`config.mk`:
```
export PLATFORM = asap7
export DESIGN_NAME = tlc_sequencer_flat
export DESIGN_NICKNAME = d
export VERILOG_FILES = /design/src/rtl/tlc_pkg.sv /design/src/rtl/tlc_if.sv /design/src/rtl/tlc_sync.sv /design/src/rtl/tlc_sequencer.sv /design/src/flat_wrapper.sv
export SDC_FILE = /design/constraint.sdc
export NUM_CORES = 1
export LEC_CHECK = 0
export BUFFER_PORTS_ARGS = -buffer_cell BUFx2_ASAP7_75t_R
export CORE_ASPECT_RATIO = 0.8
export CORE_UTILIZATION = 25
export CORNER = BC
export CTS_CLUSTER_DIAMETER = 50
export DETAILED_ROUTE_END_ITERATION = 16
export PLACE_DENSITY_LB_ADDON = 0.15
export SYNTH_ARGS = -nofsm -noshare
export SYNTH_HDL_FRONTEND = slang
export SYNTH_SLANG_ARGS = --single-unit
```
`constraint.sdc`:
```
# times in ps, capacitances in fF
create_clock -name clk -period 160 [get_ports clk]
set_clock_uncertainty 10 [all_clocks]
set_input_delay 16 -clock clk [delete_from_list [all_inputs] [get_ports clk]]
set_output_delay 16 -clock clk [all_outputs]
set_load 1 [all_outputs]
```
`src/rtl/tlc_pkg.sv`:
```
// Traffic-light sequencer shared definitions: lamp encodings, FSM state
// type and lamp decode helpers. Optional feature macro: TLC_PED_WALK_EN
// (adds the pedestrian-walk state PW).
package tlc_pkg;

   typedef logic [1:0] lamp_t;

   localparam lamp_t GREEN  = 2'd0;
   localparam lamp_t YELLOW = 2'd1;
   localparam lamp_t RED    = 2'd2;

`ifdef TLC_PED_WALK_EN
   typedef enum logic [2:0] {
      HG = 3'd0,
      HY = 3'd1,
      FG = 3'd2,
      FY = 3'd3,
      PW = 3'd4
   } tlc_state_t;
`else
   typedef enum logic [2:0] {
      HG = 3'd0,
      HY = 3'd1,
      FG = 3'd2,
      FY = 3'd3
   } tlc_state_t;
`endif

   // Highway lamp for a state; anything unexpected shows RED.
   function automatic lamp_t hwy_lamp(tlc_state_t s);
      case (s)
         HG:      return GREEN;
         HY:      return YELLOW;
         default: return RED;
      endcase
   endfunction

   // Farm-road lamp for a state; anything unexpected shows RED.
   function automatic lamp_t farm_lamp(tlc_state_t s);
      case (s)
         FG:      return GREEN;
         FY:      return YELLOW;
         default: return RED;
      endcase
   endfunction

endpackage

```
`src/rtl/tlc_if.sv`:
```
// Sequencer <-> environment signal bundle (sensors, interval timer, lamps).
// Optional feature macro: TLC_PED_WALK_EN (adds ped/walk).
//
// Timer handshake: st is a one-cycle restart pulse from the sequencer; the
// external timer restarts on it and raises ts (short) / tl (long) as levels
// afterwards. The sequencer treats ts/tl as stale while st is high.
interface tlc_if;
   import tlc_pkg::*;

   logic  car;
   logic  ts;
   logic  tl;
   logic  st;
   lamp_t hwy;
   lamp_t farm;
`ifdef TLC_PED_WALK_EN
   logic  ped;
   logic  walk;

   modport master (input car, ts, tl, ped, output st, hwy, farm, walk);
   modport slave  (output car, ts, tl, ped, input st, hwy, farm, walk);
`else
   modport master (input car, ts, tl, output st, hwy, farm);
   modport slave  (output car, ts, tl, input st, hwy, farm);
`endif

endinterface

```
`src/rtl/tlc_sync.sv`:
```
// STAGES-deep synchroniser for one asynchronous level input, cleared by
// the asynchronous active-low reset.
module tlc_sync #(
   parameter int STAGES = 2
) (
   input  logic clk,
   input  logic rst_n,
   input  logic d,
   output logic q
);

   logic [STAGES-1:0] chain;

   // Shift the raw input through the flop chain.
   always_ff @(posedge clk or negedge rst_n) begin
      if (!rst_n) begin
         chain <= '0;
      end else begin
         chain <= {chain[STAGES-2:0], d};
      end
   end

   assign q = chain[STAGES-1];

endmodule

```
`src/rtl/tlc_sequencer.sv`:
```
// Highway / farm-road traffic-light sequencer driven by an external
// interval timer. Optional feature macro: TLC_PED_WALK_EN (pedestrian
// request latch and all-red walk phase PW).
module tlc_sequencer
   import tlc_pkg::*;
#(
   parameter int SYNC_STAGES = 2
) (
   input  logic       clk,
   input  logic       rst_n,
   tlc_if.master      bus,
   output tlc_state_t state_dbg
);

   logic       car_s;
   tlc_state_t state_q;
   tlc_state_t state_d;
   logic       started_q;
   logic       st_q;
   lamp_t      hwy_q;
   lamp_t      farm_q;
   logic       timer_stale;

   tlc_sync #(.STAGES(SYNC_STAGES)) u_sync_car (
      .clk   (clk),
      .rst_n (rst_n),
      .d     (bus.car),
      .q     (car_s)
   );

`ifdef TLC_PED_WALK_EN
   logic ped_s;
   logic ped_req;
   logic walk_q;

   tlc_sync #(.STAGES(SYNC_STAGES)) u_sync_ped (
      .clk   (clk),
      .rst_n (rst_n),
      .d     (bus.ped),
      .q     (ped_s)
   );

   // Sticky pedestrian request; consumed when the walk phase ends.
   always_ff @(posedge clk or negedge rst_n) begin
      if (!rst_n) begin
         ped_req <= 1'b0;
      end else if (state_q == PW && state_d == HG) begin
         ped_req <= ped_s;
      end else if (ped_s) begin
         ped_req <= 1'b1;
      end
   end
`endif

   // Timer flags are meaningless in the restart cycle and before the very
   // first restart after reset.
   assign timer_stale = st_q | ~started_q;

   // Next-state decision; illegal encodings fall back to HG.
   always_comb begin
      state_d = state_q;
      case (state_q)
         HG: if (!timer_stale && car_s && bus.tl) state_d = HY;
`ifdef TLC_PED_WALK_EN
         HY: if (!timer_stale && bus.ts) state_d = (ped_req && !car_s) ? PW : FG;
`else
         HY: if (!timer_stale && bus.ts) state_d = FG;
`endif
         FG: if (!timer_stale && (!car_s || bus.tl)) state_d = FY;
`ifdef TLC_PED_WALK_EN
         FY: if (!timer_stale && bus.ts) state_d = ped_req ? PW : HG;
         PW: if (!timer_stale && bus.tl) state_d = HG;
`else
         FY: if (!timer_stale && bus.ts) state_d = HG;
`endif
         default: state_d = HG;
      endcase
   end

   // State, restart pulse and lamps all update on the same edge so the
   // lamps change in the cycle st is high.
   always_ff @(posedge clk or negedge rst_n) begin
      if (!rst_n) begin
         state_q   <= HG;
         started_q <= 1'b0;
         st_q      <= 1'b0;
         hwy_q     <= GREEN;
         farm_q    <= RED;
      end else begin
         state_q   <= state_d;
         started_q <= 1'b1;
         st_q      <= (state_d != state_q) || !started_q;
         hwy_q     <= hwy_lamp(state_d);
         farm_q    <= farm_lamp(state_d);
      end
   end

`ifdef TLC_PED_WALK_EN
   // Walk lamp is lit only in the all-red pedestrian phase.
   always_ff @(posedge clk or negedge rst_n) begin
      if (!rst_n) begin
         walk_q <= 1'b0;
      end else begin
         walk_q <= (state_d == PW);
      end
   end

   assign bus.walk = walk_q;
`endif

   assign bus.st    = st_q;
   assign bus.hwy   = hwy_q;
   assign bus.farm  = farm_q;
   assign state_dbg = state_q;

endmodule

```
`src/flat_wrapper.sv`:
```
// flat-port wrapper written by rule: the top's interface ports become plain ports
module tlc_sequencer_flat import tlc_pkg::*;
#(
   parameter int SYNC_STAGES = 2
)
  (clk, rst_n, state_dbg, bus_car, bus_ts, bus_tl, bus_st, bus_hwy, bus_farm);
  tlc_if bus_i ();
  input  logic clk;
  input  logic rst_n;
  output tlc_state_t state_dbg;
  input wire logic [$bits(bus_i.car)-1:0] bus_car;
  input wire logic [$bits(bus_i.ts)-1:0] bus_ts;
  input wire logic [$bits(bus_i.tl)-1:0] bus_tl;
  output wire logic [$bits(bus_i.st)-1:0] bus_st;
  output wire logic [$bits(bus_i.hwy)-1:0] bus_hwy;
  output wire logic [$bits(bus_i.farm)-1:0] bus_farm;
  assign bus_i.car = bus_car;
  assign bus_i.ts = bus_ts;
  assign bus_i.tl = bus_tl;
  assign bus_st = bus_i.st;
  assign bus_hwy = bus_i.hwy;
  assign bus_farm = bus_i.farm;
  tlc_sequencer #(.SYNC_STAGES(SYNC_STAGES)) u_core (.clk(clk), .rst_n(rst_n), .bus(bus_i), .state_dbg(state_dbg));
endmodule
```
`asap7_excerpts/config.mk`:
```
# Some lines of asap7/config.mk
# The design's config.mk overrides what is set with ?=.
export DONT_USE_CELLS          = *x1p*_ASAP7* *xp*_ASAP7*
export DONT_USE_CELLS          += SDF* ICG*
export MIN_ROUTING_LAYER       ?= M2
export MIN_CLK_ROUTING_LAYER   ?= M4
export MAX_ROUTING_LAYER       ?= M7
```
`asap7_excerpts/tech.lef`:
```
# Some lines of asap7/lef/asap7_tech_1x_201209.lef
LAYER M1
  TYPE ROUTING ;
  DIRECTION VERTICAL ;
  PITCH 0.036 ;
  WIDTH 0.018 ;
END M1
LAYER M2
  TYPE ROUTING ;
  DIRECTION HORIZONTAL ;
  WIDTH 0.018 ;
  PITCH 0.045 0.036 ;
END M2
LAYER M3
  TYPE ROUTING ;
  DIRECTION VERTICAL ;
  PITCH 0.036 ;
  WIDTH 0.018 ;
END M3
LAYER M4
  TYPE ROUTING ;
  DIRECTION HORIZONTAL ;
  PITCH 0.048 ;
  WIDTH 0.024 ;
END M4
LAYER M5
  TYPE ROUTING ;
  DIRECTION VERTICAL ;
  PITCH 0.048 ;
  WIDTH 0.024 ;
END M5
LAYER M6
  TYPE ROUTING ;
  DIRECTION HORIZONTAL ;
  PITCH 0.064 ;
  WIDTH 0.032 ;
END M6
LAYER M7
  TYPE ROUTING ;
  DIRECTION VERTICAL ;
  PITCH 0.064 ;
  WIDTH 0.032 ;
  TYPE ROUTING ;
  DIRECTION VERTICAL ;
END M7
# Some lines of asap7/lef/asap7sc7p5t_28_R_1x_220121a.lef
SITE asap7sc7p5t
  CLASS CORE ;
  SIZE 0.054 BY 0.270 ;
END asap7sc7p5t
```
`asap7_excerpts/setRC.tcl`:
```
# Some lines of asap7/setRC.tcl
# kohm/um and fF/um, for estimates until the routed wires are extracted.
set_layer_rc -layer M2 -resistance 4.62311E-02 -capacitance 1.84542E-01
set_layer_rc -layer M3 -resistance 3.63251E-02 -capacitance 1.53955E-01
set_layer_rc -layer M4 -resistance 2.03083E-02 -capacitance 1.89434E-01
set_layer_rc -layer M5 -resistance 1.93005E-02 -capacitance 1.71593E-01
set_layer_rc -layer M6 -resistance 1.18619E-02 -capacitance 1.76146E-01
set_layer_rc -layer M7 -resistance 1.25311E-02 -capacitance 1.47030E-01
set_wire_rc -signal -resistance 3.23151E-02 -capacitance 1.73323E-01
set_wire_rc -clock -resistance 5.13971E-02 -capacitance 1.44549E-01
```
`asap7_excerpts/cells.lib`:
```
/* Excerpt of the cell library that the flow read, with its values unchanged. It holds, for a
   selection of cell families, the type with the most instances after synthesis (run 1). It also
   covers part of the worst setup path after synthesis (run 1). Some of that path's arcs have their
   delay table, with only the index points near the path's slews and loads. The other tables are
   samples, cut to their first index points. All files have the units and conditions of the first.
   Everything else is left out. */
/* asap7/lib/NLDM/asap7sc7p5t_AO_RVT_FF_nldm_211120.lib.gz */
library (asap7sc7p5t_AO_RVT_FF_nldm_211120) {
  delay_model : table_lookup;
  capacitive_load_unit (1,ff);
  leakage_power_unit : "1pW";
  time_unit : "1ps";
  voltage_unit : "1V";
  nom_temperature : 0;
  nom_voltage : 0.77;
  operating_conditions (PVT_0P77V_0C) {
    process : 1;
    temperature : 0;
    voltage : 0.77;
  }
  cell (AO32x1_ASAP7_75t_R) {
    area : 0.11664;
    leakage_power () {
      value : 81.0493;
    }
    pin (Y) {
      direction : output;
      function : "(A1 * A2 * A3) + (B1 * B2)";
    }
    pin (A1) {
      direction : input;
      capacitance : 0.555933;
    }
    pin (A2) {
      direction : input;
      capacitance : 0.469737;
    }
    pin (A3) {
      direction : input;
      capacitance : 0.517448;
    }
    pin (B1) {
      direction : input;
      capacitance : 0.485909;
    }
    pin (B2) {
      direction : input;
      capacitance : 0.443089;
    }
  }
}
/* asap7/lib/NLDM/asap7sc7p5t_INVBUF_RVT_FF_nldm_220122.lib.gz */
library (asap7sc7p5t_INVBUF_RVT_FF_nldm_211120) {
  cell (INVx1_ASAP7_75t_R) {
    area : 0.04374;
    leakage_power () {
      value : 32.6162;
    }
    pin (Y) {
      direction : output;
      function : "!A";
    }
    pin (A) {
      direction : input;
      capacitance : 0.683716;
    }
  }
}
/* asap7/lib/NLDM/asap7sc7p5t_SIMPLE_RVT_FF_nldm_211120.lib.gz */
library (asap7sc7p5t_SIMPLE_RVT_FF_nldm_250407) {
  lu_table_template (delay_template_7x7) {
    variable_1 : input_net_transition;
    variable_2 : total_output_net_capacitance;
  }
  cell (AND5x1_ASAP7_75t_R) {
    area : 0.11664;
    pin (Y) {
      direction : output;
      function : "(A * B * C * D * E)";
      timing () {
        related_pin : "E";
        timing_sense : positive_unate;
        timing_type : combinational;
        cell_rise (delay_template_7x7) {
          index_1 ("10, 20, 40");
          index_2 ("5.76, 11.52, 23.04");
          values ( \
            "43.8972, 59.8088, 90.289", \
            "44.9093, 60.8201, 91.3055", \
            "46.409, 62.3741, 92.8587" \
          );
        }
      }
    }
    pin (A) {
      direction : input;
      capacitance : 0.565781;
    }
    pin (B) {
      direction : input;
      capacitance : 0.521039;
    }
    pin (C) {
      direction : input;
      capacitance : 0.519626;
    }
    pin (D) {
      direction : input;
      capacitance : 0.519304;
    }
    pin (E) {
      direction : input;
      capacitance : 0.560405;
    }
  }
  cell (NAND2x1_ASAP7_75t_R) {
    area : 0.08748;
    pin (Y) {
      direction : output;
      function : "(!A) + (!B)";
      timing () {
        related_pin : "B";
        timing_sense : negative_unate;
        timing_type : combinational;
        cell_rise (delay_template_7x7) {
          index_1 ("20, 40");
          index_2 ("0.72, 1.44, 2.88");
          values ( \
            "10.0462, 12.84, 17.2648", \
            "13.3297, 16.99, 22.7989" \
          );
        }
      }
    }
    pin (A) {
      direction : input;
      capacitance : 1.07898;
    }
    pin (B) {
      direction : input;
      capacitance : 1.08055;
    }
  }
  cell (OR3x2_ASAP7_75t_R) {
    area : 0.10206;
    pin (Y) {
      direction : output;
      function : "(A) + (B) + (C)";
      timing () {
        related_pin : "C";
        timing_sense : positive_unate;
        timing_type : combinational;
        cell_rise (delay_template_7x7) {
          index_1 ("5, 10, 20");
          index_2 ("1.44, 2.88, 5.76");
          values ( \
            "12.4808, 14.7455, 18.8078", \
            "14.0568, 16.3105, 20.375", \
            "16.7961, 19.055, 23.1142" \
          );
        }
      }
    }
    pin (A) {
      direction : input;
      capacitance : 0.654571;
    }
    pin (B) {
      direction : input;
      capacitance : 0.613134;
    }
    pin (C) {
      direction : input;
      capacitance : 0.643408;
    }
  }
  cell (XNOR2x1_ASAP7_75t_R) {
    area : 0.17496;
    cell_leakage_power : 147.466;
    leakage_power () {
      value : 147.466;
    }
    pin (Y) {
      direction : output;
      function : "(A * B) + (!A * !B)";
    }
    pin (A) {
      direction : input;
      capacitance : 1.68122;
    }
    pin (B) {
      direction : input;
      capacitance : 1.69924;
    }
  }
}
/* asap7/lib/NLDM/asap7sc7p5t_SEQ_RVT_FF_nldm_220123.lib */
library (asap7sc7p5t_SEQ_RVT_FF_nldm_220123) {
  lu_table_template (delay_template_7x7) {
    variable_1 : input_net_transition;
    variable_2 : total_output_net_capacitance;
  }
  power_lut_template (passive_power_template_7x1) {
    variable_1 : input_transition_time;
  }
  cell (DFFASRHQNx1_ASAP7_75t_R) {
    area : 0.37908;
    leakage_power () {
      value : 190.671;
    }
    pin (QN) {
      direction : output;
      function : "IQN";
      timing () {
        related_pin : "CLK";
        timing_sense : non_unate;
        timing_type : rising_edge;
        cell_fall (delay_template_7x7) {
          index_1 ("5, 10, 20");
          index_2 ("1.44, 2.88, 5.76");
          values ( \
            "40.4407, 46.7566, 56.3899", \
            "41.9779, 48.2945, 57.9249", \
            "44.7739, 51.0991, 60.73" \
          );
        }
      }
    }
    pin (CLK) {
      direction : input;
      capacitance : 0.503152;
      internal_power () {
        when : "(!D * !RESETN * !SETN * !QN)";
        rise_power (passive_power_template_7x1) {
          index_1 ("5, 10");
          values ( \
            "0.3345, 0.32966" \
          );
        }
      }
    }
    pin (D) {
      direction : input;
      capacitance : 0.623429;
    }
    pin (RESETN) {
      direction : input;
      capacitance : 0.802909;
    }
    pin (SETN) {
      direction : input;
      capacitance : 1.16446;
    }
    ff (IQN,IQNN) {
      clear : "!SETN";
      clocked_on : "CLK";
      next_state : "!D";
      preset : "!RESETN";
    }
  }
}
```
* After elaboration in Yosys (flattened, before gate mapping) *
Index checks and enable logic that the tools add are counted.
Widths: inputs -> output; s select.

operators by class
  eq/ne operators = 7
  magnitude comparators = 0
  reductions and logical operators = 11
  $mul = 0
  add/sub/neg operators = 0
  shift-type cells = 0
  multiplexer cells = 7
  bitwise gates (word level) = 2
  divide/modulo/power cells = 0

operators by type and width
  cell                count
  $eq 3x2->1 const B  4
  $mux 3              4
  $pmux 3 s4          1
  $pmux 2 s2          2
  $eq 3x1->1 const B  2
  $logic_not 3->1     2
  $logic_and 1x1->1   4
  $logic_not 1->1     3
  $ne 3x3->1          1
  $logic_or 1x1->1    2
  $not 1->1           1
  $or 1x1->1          1

storage, ports and cells
  bits in read-only memories = 0
  output and inout port bits = 8
  bits of input ports = 5
  RAM bits = 0
  word-level logic and storage cells = 33
  memories kept = 0
  latch bits = 0
  register bits = 11

* Longest topological paths before layout *
Gate-level depths: netlist (run 1).

  depth after elaboration = 9
  mapped depth = 3
  depth with buffers taken out = 3

* Hierarchy *
A second synthesis (run 1) with hierarchy kept.

second synthesis, totals
  cells, all modules = 39
  area, all modules = 6.124 um^2

modules (own cells, without submodules)
  module         area an instance (um^2)  seq. area each (um^2)  instances  cells each
  tlc_sequencer  5.176                    2.654                  1          34
  tlc_sync       0.948                    0.758                  1          5

* Worst setup path before layout (run 1) *
No wires, ideal clock.

  path type = register to register
  start point = register u_core.bus.hwy[1] (netlist name)
  end point = register u_core.st_q, in the netlist u_core.bus.st
  cell stages (with the launch flop) = 4
  arrival time = 111.6 ps
  period minus slack after synthesis = 136.2 ps
  slack = 23.8 ps
  path buffers = 0
  data required time = 135.5 ps
  library setup time = 14.5 ps
  cells stage by stage = DFFASRHQNx1 -> NAND2x1 -> AND5x1 -> OR3x2

RTL lines
  item                    RTL line             source
  end signal: assignment  tlc_sequencer.sv:92  st_q <= (state_d != state_q) || !started_q;
  end: declaration        tlc_sequencer.sv:19  logic st_q;

* Worst setup path after layout (run 1) *
  start point = register u_core.hwy_q[1], in the netlist u_core.bus.hwy[1]
  end point = output bus_hwy[1]

RTL lines
  item                      RTL line             source
  start: declaration        tlc_sequencer.sv:20  lamp_t hwy_q;
  start signal: assignment  tlc_sequencer.sv:93  hwy_q <= hwy_lamp(state_d);
  end: declaration          flat_wrapper.sv:15   output wire logic [$bits(bus_i.hwy)-1:0] bus_hwy;

No word-level cell between the ends.

* Use of the excerpt's cells after synthesis (run 1) *
instances and area
  cell type         count  area (um^2)
  DFFASRHQNx1       9      3.412
  INVx1             7      0.306
  XNOR2x1           2      0.350
  AO32x1            2      0.233
  AND5x1            1      0.117
  OR3x2             1      0.102
  NAND2x1           1      0.087
  other types (12)  14     1.108
  all cells         37     5.715

* Slew, load and delay along the worst setup path after synthesis (run 1) *
No wires, ideal clock.

launch
  path type = register to register
  launch clock arrival = 0.0 ps

arcs
  cell type    timing arc  transitions   input transition (ps)  fanout  load capacitance (fF)  cell delay (ps)  output arrival (ps)
  DFFASRHQNx1  CLK -> QN   rise -> fall  0.0                    5       5.27                   53.2             53.2
  NAND2x1      B -> Y      fall -> rise  38.2                   1       0.56                   12.2             65.5
  AND5x1       E -> Y      rise -> rise  13.4                   2       1.26                   31.8             97.3
  OR3x2        C -> Y      rise -> rise  15.8                   1       0.62                   14.4             111.6

end of the path
  arrival time = 111.6 ps
  data required time = 135.5 ps
  slack = 23.8 ps

==> run metrics, run 1 <==
initial core utilization 26.7%; first-pass GRT wire length 158 um; CP max-delay cell DFFASRHQNx1; Skew-Pair Late Insertion Delay 28 ps; via count 398; reg2reg end u_core.bus.st; Avg Cell Area, Syn 0.154 sq um; DR WL/cell 0.969 um; Yosys top cell by area DFFASRHQNx1; Overall Global Routing Usage 2.90%; die width 7.35 um; most common library cell in the layout ignoring fill and taps BUFx2; Buf/Inv on CP 2; antenna-violating nets left 0; Max-slew headroom 86.5%; gp weighted congestion 0.462; R2R setup slack 18 ps; clock sink count 9; CTS buffer count 3; Tightest Pin Transition 43.3 ps; hold crit path type in -> async; Yosys warnings 1; initial DRC count 8; Yosys top cell area share 59.7%; # setup viols final 0; Worst setup EP type output pin; setup tns final 0 ps; setup bufs post-CTS 0; status finished, final reports clean; largest stage delay on the critical path 58 ps; clk slew on worst S/H paths 13 ps; Cells after Synth 37; root buffer cell BUFx2; Sequential Area 3.41 sq um; post-synth cell types 19; PnR worst setup slack 11.9 ps; IO Pins 13; TritonCTS clock tree done; crit path DAT 122 ps; max-cap viol count 0; fill count 126; H-tree depth 1; register area share after synthesis 59.7%; Peak VDD IR 10100 uV; area grow syn2layout 49.0%; Req. time, crit path 134 ps; post-route minimum period 148 ps; most frequent cells in the layout BUFx2, TIEHIx1, DFFASRHQNx1, INVx1; placement row count 15; Initial DRT Pass Iterations 2; Static Leakage 3.59 nW; final wirelength 94 um; Seq cells post-synth 9; share of cells above drive strength 1 46.3%; CP Cell Sequence INVx2 -> BUFx2; Fmax achieved 6.75 GHz; unrepaired setup endpoints after global routing false; largest net degree at the start of global routing 10; Critical R2R Launch u_core.bus.hwy[1]; largest fanout on the critical path 5; Core Box Area 21.4 sq um; multi-input logic area 1.55 sq um; WS Path Type reg -> out; Final Hold Fails 0; DRC 0; Final Non-Filler Cells 97; die height 6.28 um; Reg2Reg Depth 3; CP Depth 2; Core Util, Final 39.7%; vias per std cell 4.10; Area contributors post-synth DFFASRHQNx1, XNOR2x1, INVx1, AO32x1, AND3x1; clock buffer depth 2; Ant. Diodes 0; Buffers on Ports 11; total gr overflow 0; post-place setup slack 21.2 ps; Detail Placement HPWL 72.2 um; Layout Nets 73; number of global-route vias before repair 363; Tcrit/Tclk final 92.6%; crit-path leading delay family flip-flops; Final Slew Violations 0; die area 46.1 sq um; Worst setup SP type flip-flop; Mapped Area 5.72 sq um; pwr dens 36700 nW/um^2; Cells after DPL 85
what timing repair did:
action,CTS,global route
hold endpoints to repair,11,1
gates resized for setup,0,0
hold buffers,7,1
Yosys cell counts (all sizes together):
library cell and instances:
AO21 1, AO32 2, DFFASRHQN 9, NAND2 1
AND3 2, BUF 2, OR3 2, AND5 1
OR2 1, XNOR2 2, AND4 1, INV 10
AND2 1, TIELO 1, TIEHI 1
metrics by stage:
step	power [mW]	area (sq um)	hold slack [ps]
after global placement	0.251	7.64	7.12
after global routing	0.326	8.51	9.80
final	0.313	8.51	9.39
after floorplan	0.212	6.11	-19.8
after detailed placement	0.250	7.64	7.17
after CTS	0.315	8.44	0.545
cell type report:
cell class / count / share of cell area (%)
tie cells: 11 / 5.65
flip-flops and latches: 9 / 40.1
clock buffers: 4 / 3.42
repair buffers: 19 / 16.3
inverters: 10 / 6.16
multi-input cells: 14 / 18.2
well taps: 30 / 10.3
worst register-to-register path, stage delays in order, from the launching register on:
cell	delay, ps
DFFASRHQNx1	58
NAND2x1	14
AND5x1	32
OR3x2	15
per-layer routing:
layer  GRT usage [%]  vias to the layer above  wire length (um)
M6                 0                        0                 0
M5              1.35                        0                 3
M1                 -                      158                 -
M7                 0                        -                 0
M4              3.28                        5                16
M2              5.28                      211                35
M3              4.77                       24                38
cells by family after synthesis:
family | share of synthesized area, %
DFF | 59.7
xor gates and xnor gates | 6.12
AOI/OAI and AO/OA | 5.87
other | 1.53
buffers and inverters | 11.7
and+or+nand+nor | 15.1
report_power, final:
part,switching (mW),leakage (nW),internal [mW]
clock network,0.0290,0.174,0.0330
registers,0.0233,1.05,0.113
logic,0.0496,2.37,0.0651
registers in the layout (all words and copies together) (netlist names):
signal and count:
u_core.bus.hwy 2, u_core.bus.farm 2, u_core.started_q 1, u_core.u_sync_car.chain 2, u_core.bus.st 1, u_core.state_dbg 1
worst max path at each step:
stage / startpoint / end / slack [ps]
after floorplan: u_core.bus.hwy[1] / u_core.bus.st / 24
after global placement: u_core.bus.hwy[1] / u_core.bus.st / 22
after detailed placement: u_core.bus.hwy[1] / u_core.bus.st / 21
after CTS: u_core.bus.hwy[1] / bus_hwy[1] / 11
after global routing: u_core.bus.hwy[1] / bus_hwy[1] / 6
final: u_core.bus.hwy[1] / bus_hwy[1] / 12
Note: power is estimated with default switching activity, not from simulation.
==> inputs of run 2 (changes only) <==
Settings changed: SYNTH_HIERARCHICAL set to 1, SYNTH_MINIMUM_KEEP_SIZE set to 0.
==> run 2 against run 1 <==
Net effect: count of clock-buffer cells in the layout stayed put; first-iteration DRC count is 100% higher; register-to-register slack gained 5 ps; fmax grew 0.29%; final cell count rose by 2.1%; worst hold slack got worse by 9.0 ps; cell area rose by 4.1%; power grew 4.7%.
==> run metrics, run 2 <==
status finished, final reports clean; ys flop type DFFASRHQNx1; Yosys warnings 34; IO Pins 13; TritonCTS clock tree done; crit path DAT 122 ps; Detail Placement HPWL 78.1 um; total gr overflow 0; Buf/Inv on CP 2; Final Slew Violations 0; Max-slew headroom 83.8%; via count 421; Buffers on Ports 11; Final Non-Filler Cells 99; clock sink count 9; fin area 8.86 sq um; Fmax achieved 6.77 GHz; Mapped Area 6.12 sq um; Seq cells post-synth 9; placement row count 16; number of global-route vias before repair 415; die height 6.43 um; Tightest Pin Transition 51.8 ps; gp weighted congestion 0.458; Yosys top cell area share 55.7%; vias per std cell 4.25; Layout Nets 73; pwr dens 36900 nW/um^2; fill count 135; Core Box Area 23.6 sq um; first-pass GRT wire length 176 um; post-synth cell types 16; crit-path leading delay family flip-flops; Final Hold Fails 0; unrepaired setup endpoints after global routing false; share of cells above drive strength 1 44.8%; Core Util, Final 37.6%; largest fanout on the critical path 5; Skew-Pair Late Insertion Delay 28 ps; Peak VDD IR 12900 uV; H-tree depth 1; Placed Area 8.06 sq um; DRC 0; initial core utilization 26.0%; root buffer cell BUFx2; CP max-delay cell DFFASRHQNx1; Req. time, crit path 134 ps; cts repair resizes 0; Yosys top cell by area DFFASRHQNx1; max-cap viol count 0; register area share after synthesis 55.7%; die area 48.4 sq um; Ant. Diodes 0; WS Path Type reg -> out; Tcrit/Tclk final 92.3%; Avg Cell Area, Syn 0.157 sq um; final wirelength 103 um; most frequent cell after synthesis DFFASRHQNx1; setup tns final 0 ps; # setup viols final 0; Area contributors post-synth DFFASRHQNx1, AO31x2, AO32x1, XNOR2x1, INVx1; most frequent cells in the layout BUFx2, TIEHIx1, DFFASRHQNx1, INVx1, AO32x1; initial DRC count 16; setup bufs post-CTS 0; Cells after DPL 88; clock buffer depth 2; most common library cell in the layout ignoring fill and taps BUFx2; Cells after Synth 39; largest stage delay on the critical path 62 ps; hold crit path type in -> reg; CP Cell Sequence INVx4 -> BUFx2; Commonest cells post-synth DFFASRHQNx1, INVx1, AO32x1; die width 7.53 um; DR WL/cell 1.04 um; largest net degree at the start of global routing 10; Overall Global Routing Usage 3.01%; asr flop ratio synth 100%; Initial DRT Pass Iterations 2; Worst setup EP type output pin; area grow syn2layout 44.8%; Static Leakage 3.48 nW; CTS buffer count 3; clk slew on worst S/H paths 13 ps; Worst setup SP type flip-flop; antenna-violating nets left 0; post-route minimum period 148 ps
## run 2: power by group
group / switching (mW) / internal, mW
clock network: 0.0299 / 0.0330
registers: 0.0280 / 0.116
logic: 0.0548 / 0.0657
## run 2: cell type report
type	count	area (sq um)	area share [%]
tie	11	0.481	5.43
tap	32	0.933	10.5
sequential	9	3.41	38.5
clock buffer	4	0.292	3.29
multi-input combinational	14	1.81	20.4
inverter	11	0.627	7.07
timing repair buffer	18	1.31	14.8
## run 2: worst reg2reg max path: stages (launching register included)
cell	delay [ps]
DFFASRHQNx1	62
INVx4	15
OR2x2	18
AO32x1	18
## run 2: path summary, 6_finish.rpt
path / startpoint / endpoint / slack [ps] / depth (start not counted)
setup / recovery: u_core/state_dbg[1] / bus_hwy[1] / 12 / 2
hold / removal: bus_tl / u_core/bus.hwy[0] / 0.4 / 3
setup reg to reg: u_core/state_dbg[1] / u_core/state_dbg[0] / 24 / 3
hold reg to reg: u_core/u_sync_car/chain[0] / u_core/u_sync_car/chain[1] / 25 / 1
max in group asynchronous: rst_n / u_core/bus.farm[1] / 108 / 4
min in group asynchronous: rst_n / u_core/bus.hwy[0] / 9 / 4
## run 2: repair_timing
item / in CTS / in global routing
endpoints found under the hold margin: 11 / 0
hold buffers: 7 / 0
setup endpoints to repair: 0 / 0
## run 2: per-layer routing
metal / wire (um) / share of wire, % / GRT usage (%)
M7: 0 / 0 / 0
M4: 14 / 14 / 3.19
M6: 0 / 0 / 0
M3: 46 / 45 / 5.44
M2: 38 / 37 / 5.06
M5: 4 / 3.9 / 1.32
## run 2: kinds of logic (layout without fill, tap and decap cells)
| group | Yosys count | in the layout | synth area share, % |
|---|---|---|---|
| xor+xnor | 2 | 2 | 5.71 |
| flops | 9 | 9 | 55.7 |
| simple gates | 7 | 7 | 10.5 |
| other cells | 3 | 11 | 2.14 |
| compound gates | 5 | 5 | 13.3 |
| buf+inv | 13 | 33 | 12.6 |
## run 2: per-stage QoR
step | setup WS (ps) | total power [mW] | hold WS [ps]
finish | 12.3 | 0.327 | 0.405
global route | 8.31 | 0.340 | 0.448
CTS | 11.4 | 0.330 | 0.0791
detailed placement | 26.5 | 0.263 | 7.16
global placement | 25.4 | 0.265 | 7.07
floorplan | 30.0 | 0.222 | -19.8
==> inputs of run 3 (changes only) <==
Settings changed: CORE_AREA set to 1 1 5.1 5.3, CORE_ASPECT_RATIO 0.8 to not set, CORE_UTILIZATION 25 to not set, DIE_AREA set to 0 0 6.1 6.3.
==> run 3 against run 2 <==
Net effect: power shrank 0.50%; wire length shrank 5.8%; critical endpoint is now state_dbg[1]; via count shrank 1.4%; worst setup slack lost 0.071 ps; fmax is essentially flat; utilization grew 17 points; largest power group unchanged; sequential cell count is the same; sequential power is essentially flat; critical path depth is the same.
==> run metrics, run 3 (same netlist as run 2, synthesis figures left out) <==
clock buffer depth 2; total gr overflow 0; root buffer cell BUFx2; Final Non-Filler Cells 98; Tightest Pin Transition 53.0 ps; IO Pins 13; Worst setup EP type output pin; setup tns final 0 ps; Cells after DPL 86; worst hold slack 9.57 ps; via count 415; area grow syn2layout 45.0%; Initial DRT Pass Iterations 2; antenna-violating nets left 0; Ant. Diodes 0; Fmax achieved 6.77 GHz; Final Hold Fails 0; Layout Nets 74; cts repair resizes 0; Core Util, Final 54.1%; most common library cell in the layout ignoring fill and taps BUFx2; Worst setup SP type flip-flop; WS Path Type reg -> out; fin area 8.88 sq um; # setup viols final 0; die height 6.30 um; largest fanout on the critical path 5; Detail Placement HPWL 75 um; Core Box Area 16.4 sq um; share of cells above drive strength 1 45.6%; initial DRC count 7; Buffers on Ports 11; PnR worst setup slack 12.3 ps; DR WL/cell 0.990 um; first-pass GRT wire length 153 um; die area 38.4 sq um; clk slew on worst S/H paths 13 ps; total chip power 326 uW; Peak VDD IR 6940 uV; hold crit path type in -> async; Reg2Reg Depth 3; status finished, final reports clean; post-route minimum period 148 ps; crit path DAT 122 ps; TritonCTS clock tree done; Final Slew Violations 0; Static Leakage 3.52 nW; Skew-Pair Late Insertion Delay 28 ps; vias per std cell 4.23; unrepaired setup endpoints after global routing false; initial core utilization 37.3%; pwr dens 36700 nW/um^2; placement row count 15; Placed Area 8.00 sq um; max-cap viol count 0; final wirelength 97 um; H-tree depth 1; Tcrit/Tclk final 92.3%; Req. time, crit path 134 ps; clock sink count 9; setup bufs post-CTS 0; post-place setup slack 25.5 ps; Max-slew headroom 83.4%; most frequent cells in the layout BUFx2, TIEHIx1, DFFASRHQNx1, INVx1, AO32x1; largest net degree at the start of global routing 10; fill count 94; die width 6.10 um; gp weighted congestion 0.474; Overall Global Routing Usage 3.43%; DRC 0; number of global-route vias before repair 395; CTS buffer count 3
-- run 3: cell count changes in the layout (fill, tap and decap cells not counted), sizes merged --
cell	before	now
BUF	22	23
-- run 3: power breakdown --
part	total [mW]	leakage, nW	switching [mW]	internal (mW)
Sequential	0.144	1.05	0.0279	0.116
Combinational	0.120	2.30	0.0539	0.0661
Clock	0.0618	0.174	0.0288	0.0330
-- run 3: per-layer routing --
metal  vias to the layer above  GRT usage, %  wire [um]
M1                         161             -          -
M2                         220          5.83         35
M3                          24          6.43         45
M4                          10          2.41         10
M5                           0          2.39          5
M6                           0             0          0
M7                           -             0          0
-- run 3: worst paths after layout --
check	startpoint	to	slack, ps
worst min register to register	u_core/u_sync_car/chain[0]	u_core/u_sync_car/chain[1]	25
worst max register to register	u_core/state_dbg[1]	u_core/state_dbg[0]	23
min in group clk	bus_ts	u_core/bus.st	11
max in group asynchronous	rst_n	u_core/bus.farm[1]	107
worst max-delay path	u_core/state_dbg[1]	state_dbg[1]	12
worst min-delay path	rst_n	u_core/bus.farm[0]	10
-- run 3: layout make-up --
class / instances / area, sq um / area share, %
Sequential cell: 9 / 3.41 / 38.4
Multi-Input combinational cell: 14 / 1.81 / 20.4
Inverter: 11 / 0.627 / 7.06
Timing Repair Buffer: 19 / 1.39 / 15.6
Clock buffer: 4 / 0.292 / 3.28
Tap cell: 30 / 0.875 / 9.85
Tie cell: 11 / 0.481 / 5.42
-- run 3: worst max-delay path, stage by stage (launching register included) --
cell         delay, ps
DFFASRHQNx1         62
INVx4               14
BUFx2               16
-- run 3: what timing repair did --
action / 4_1_cts / 5_1_grt
endpoints found under the setup margin: 0 / 0
hold buffers: 8 / 0
endpoints found under the hold margin: 12 / 0
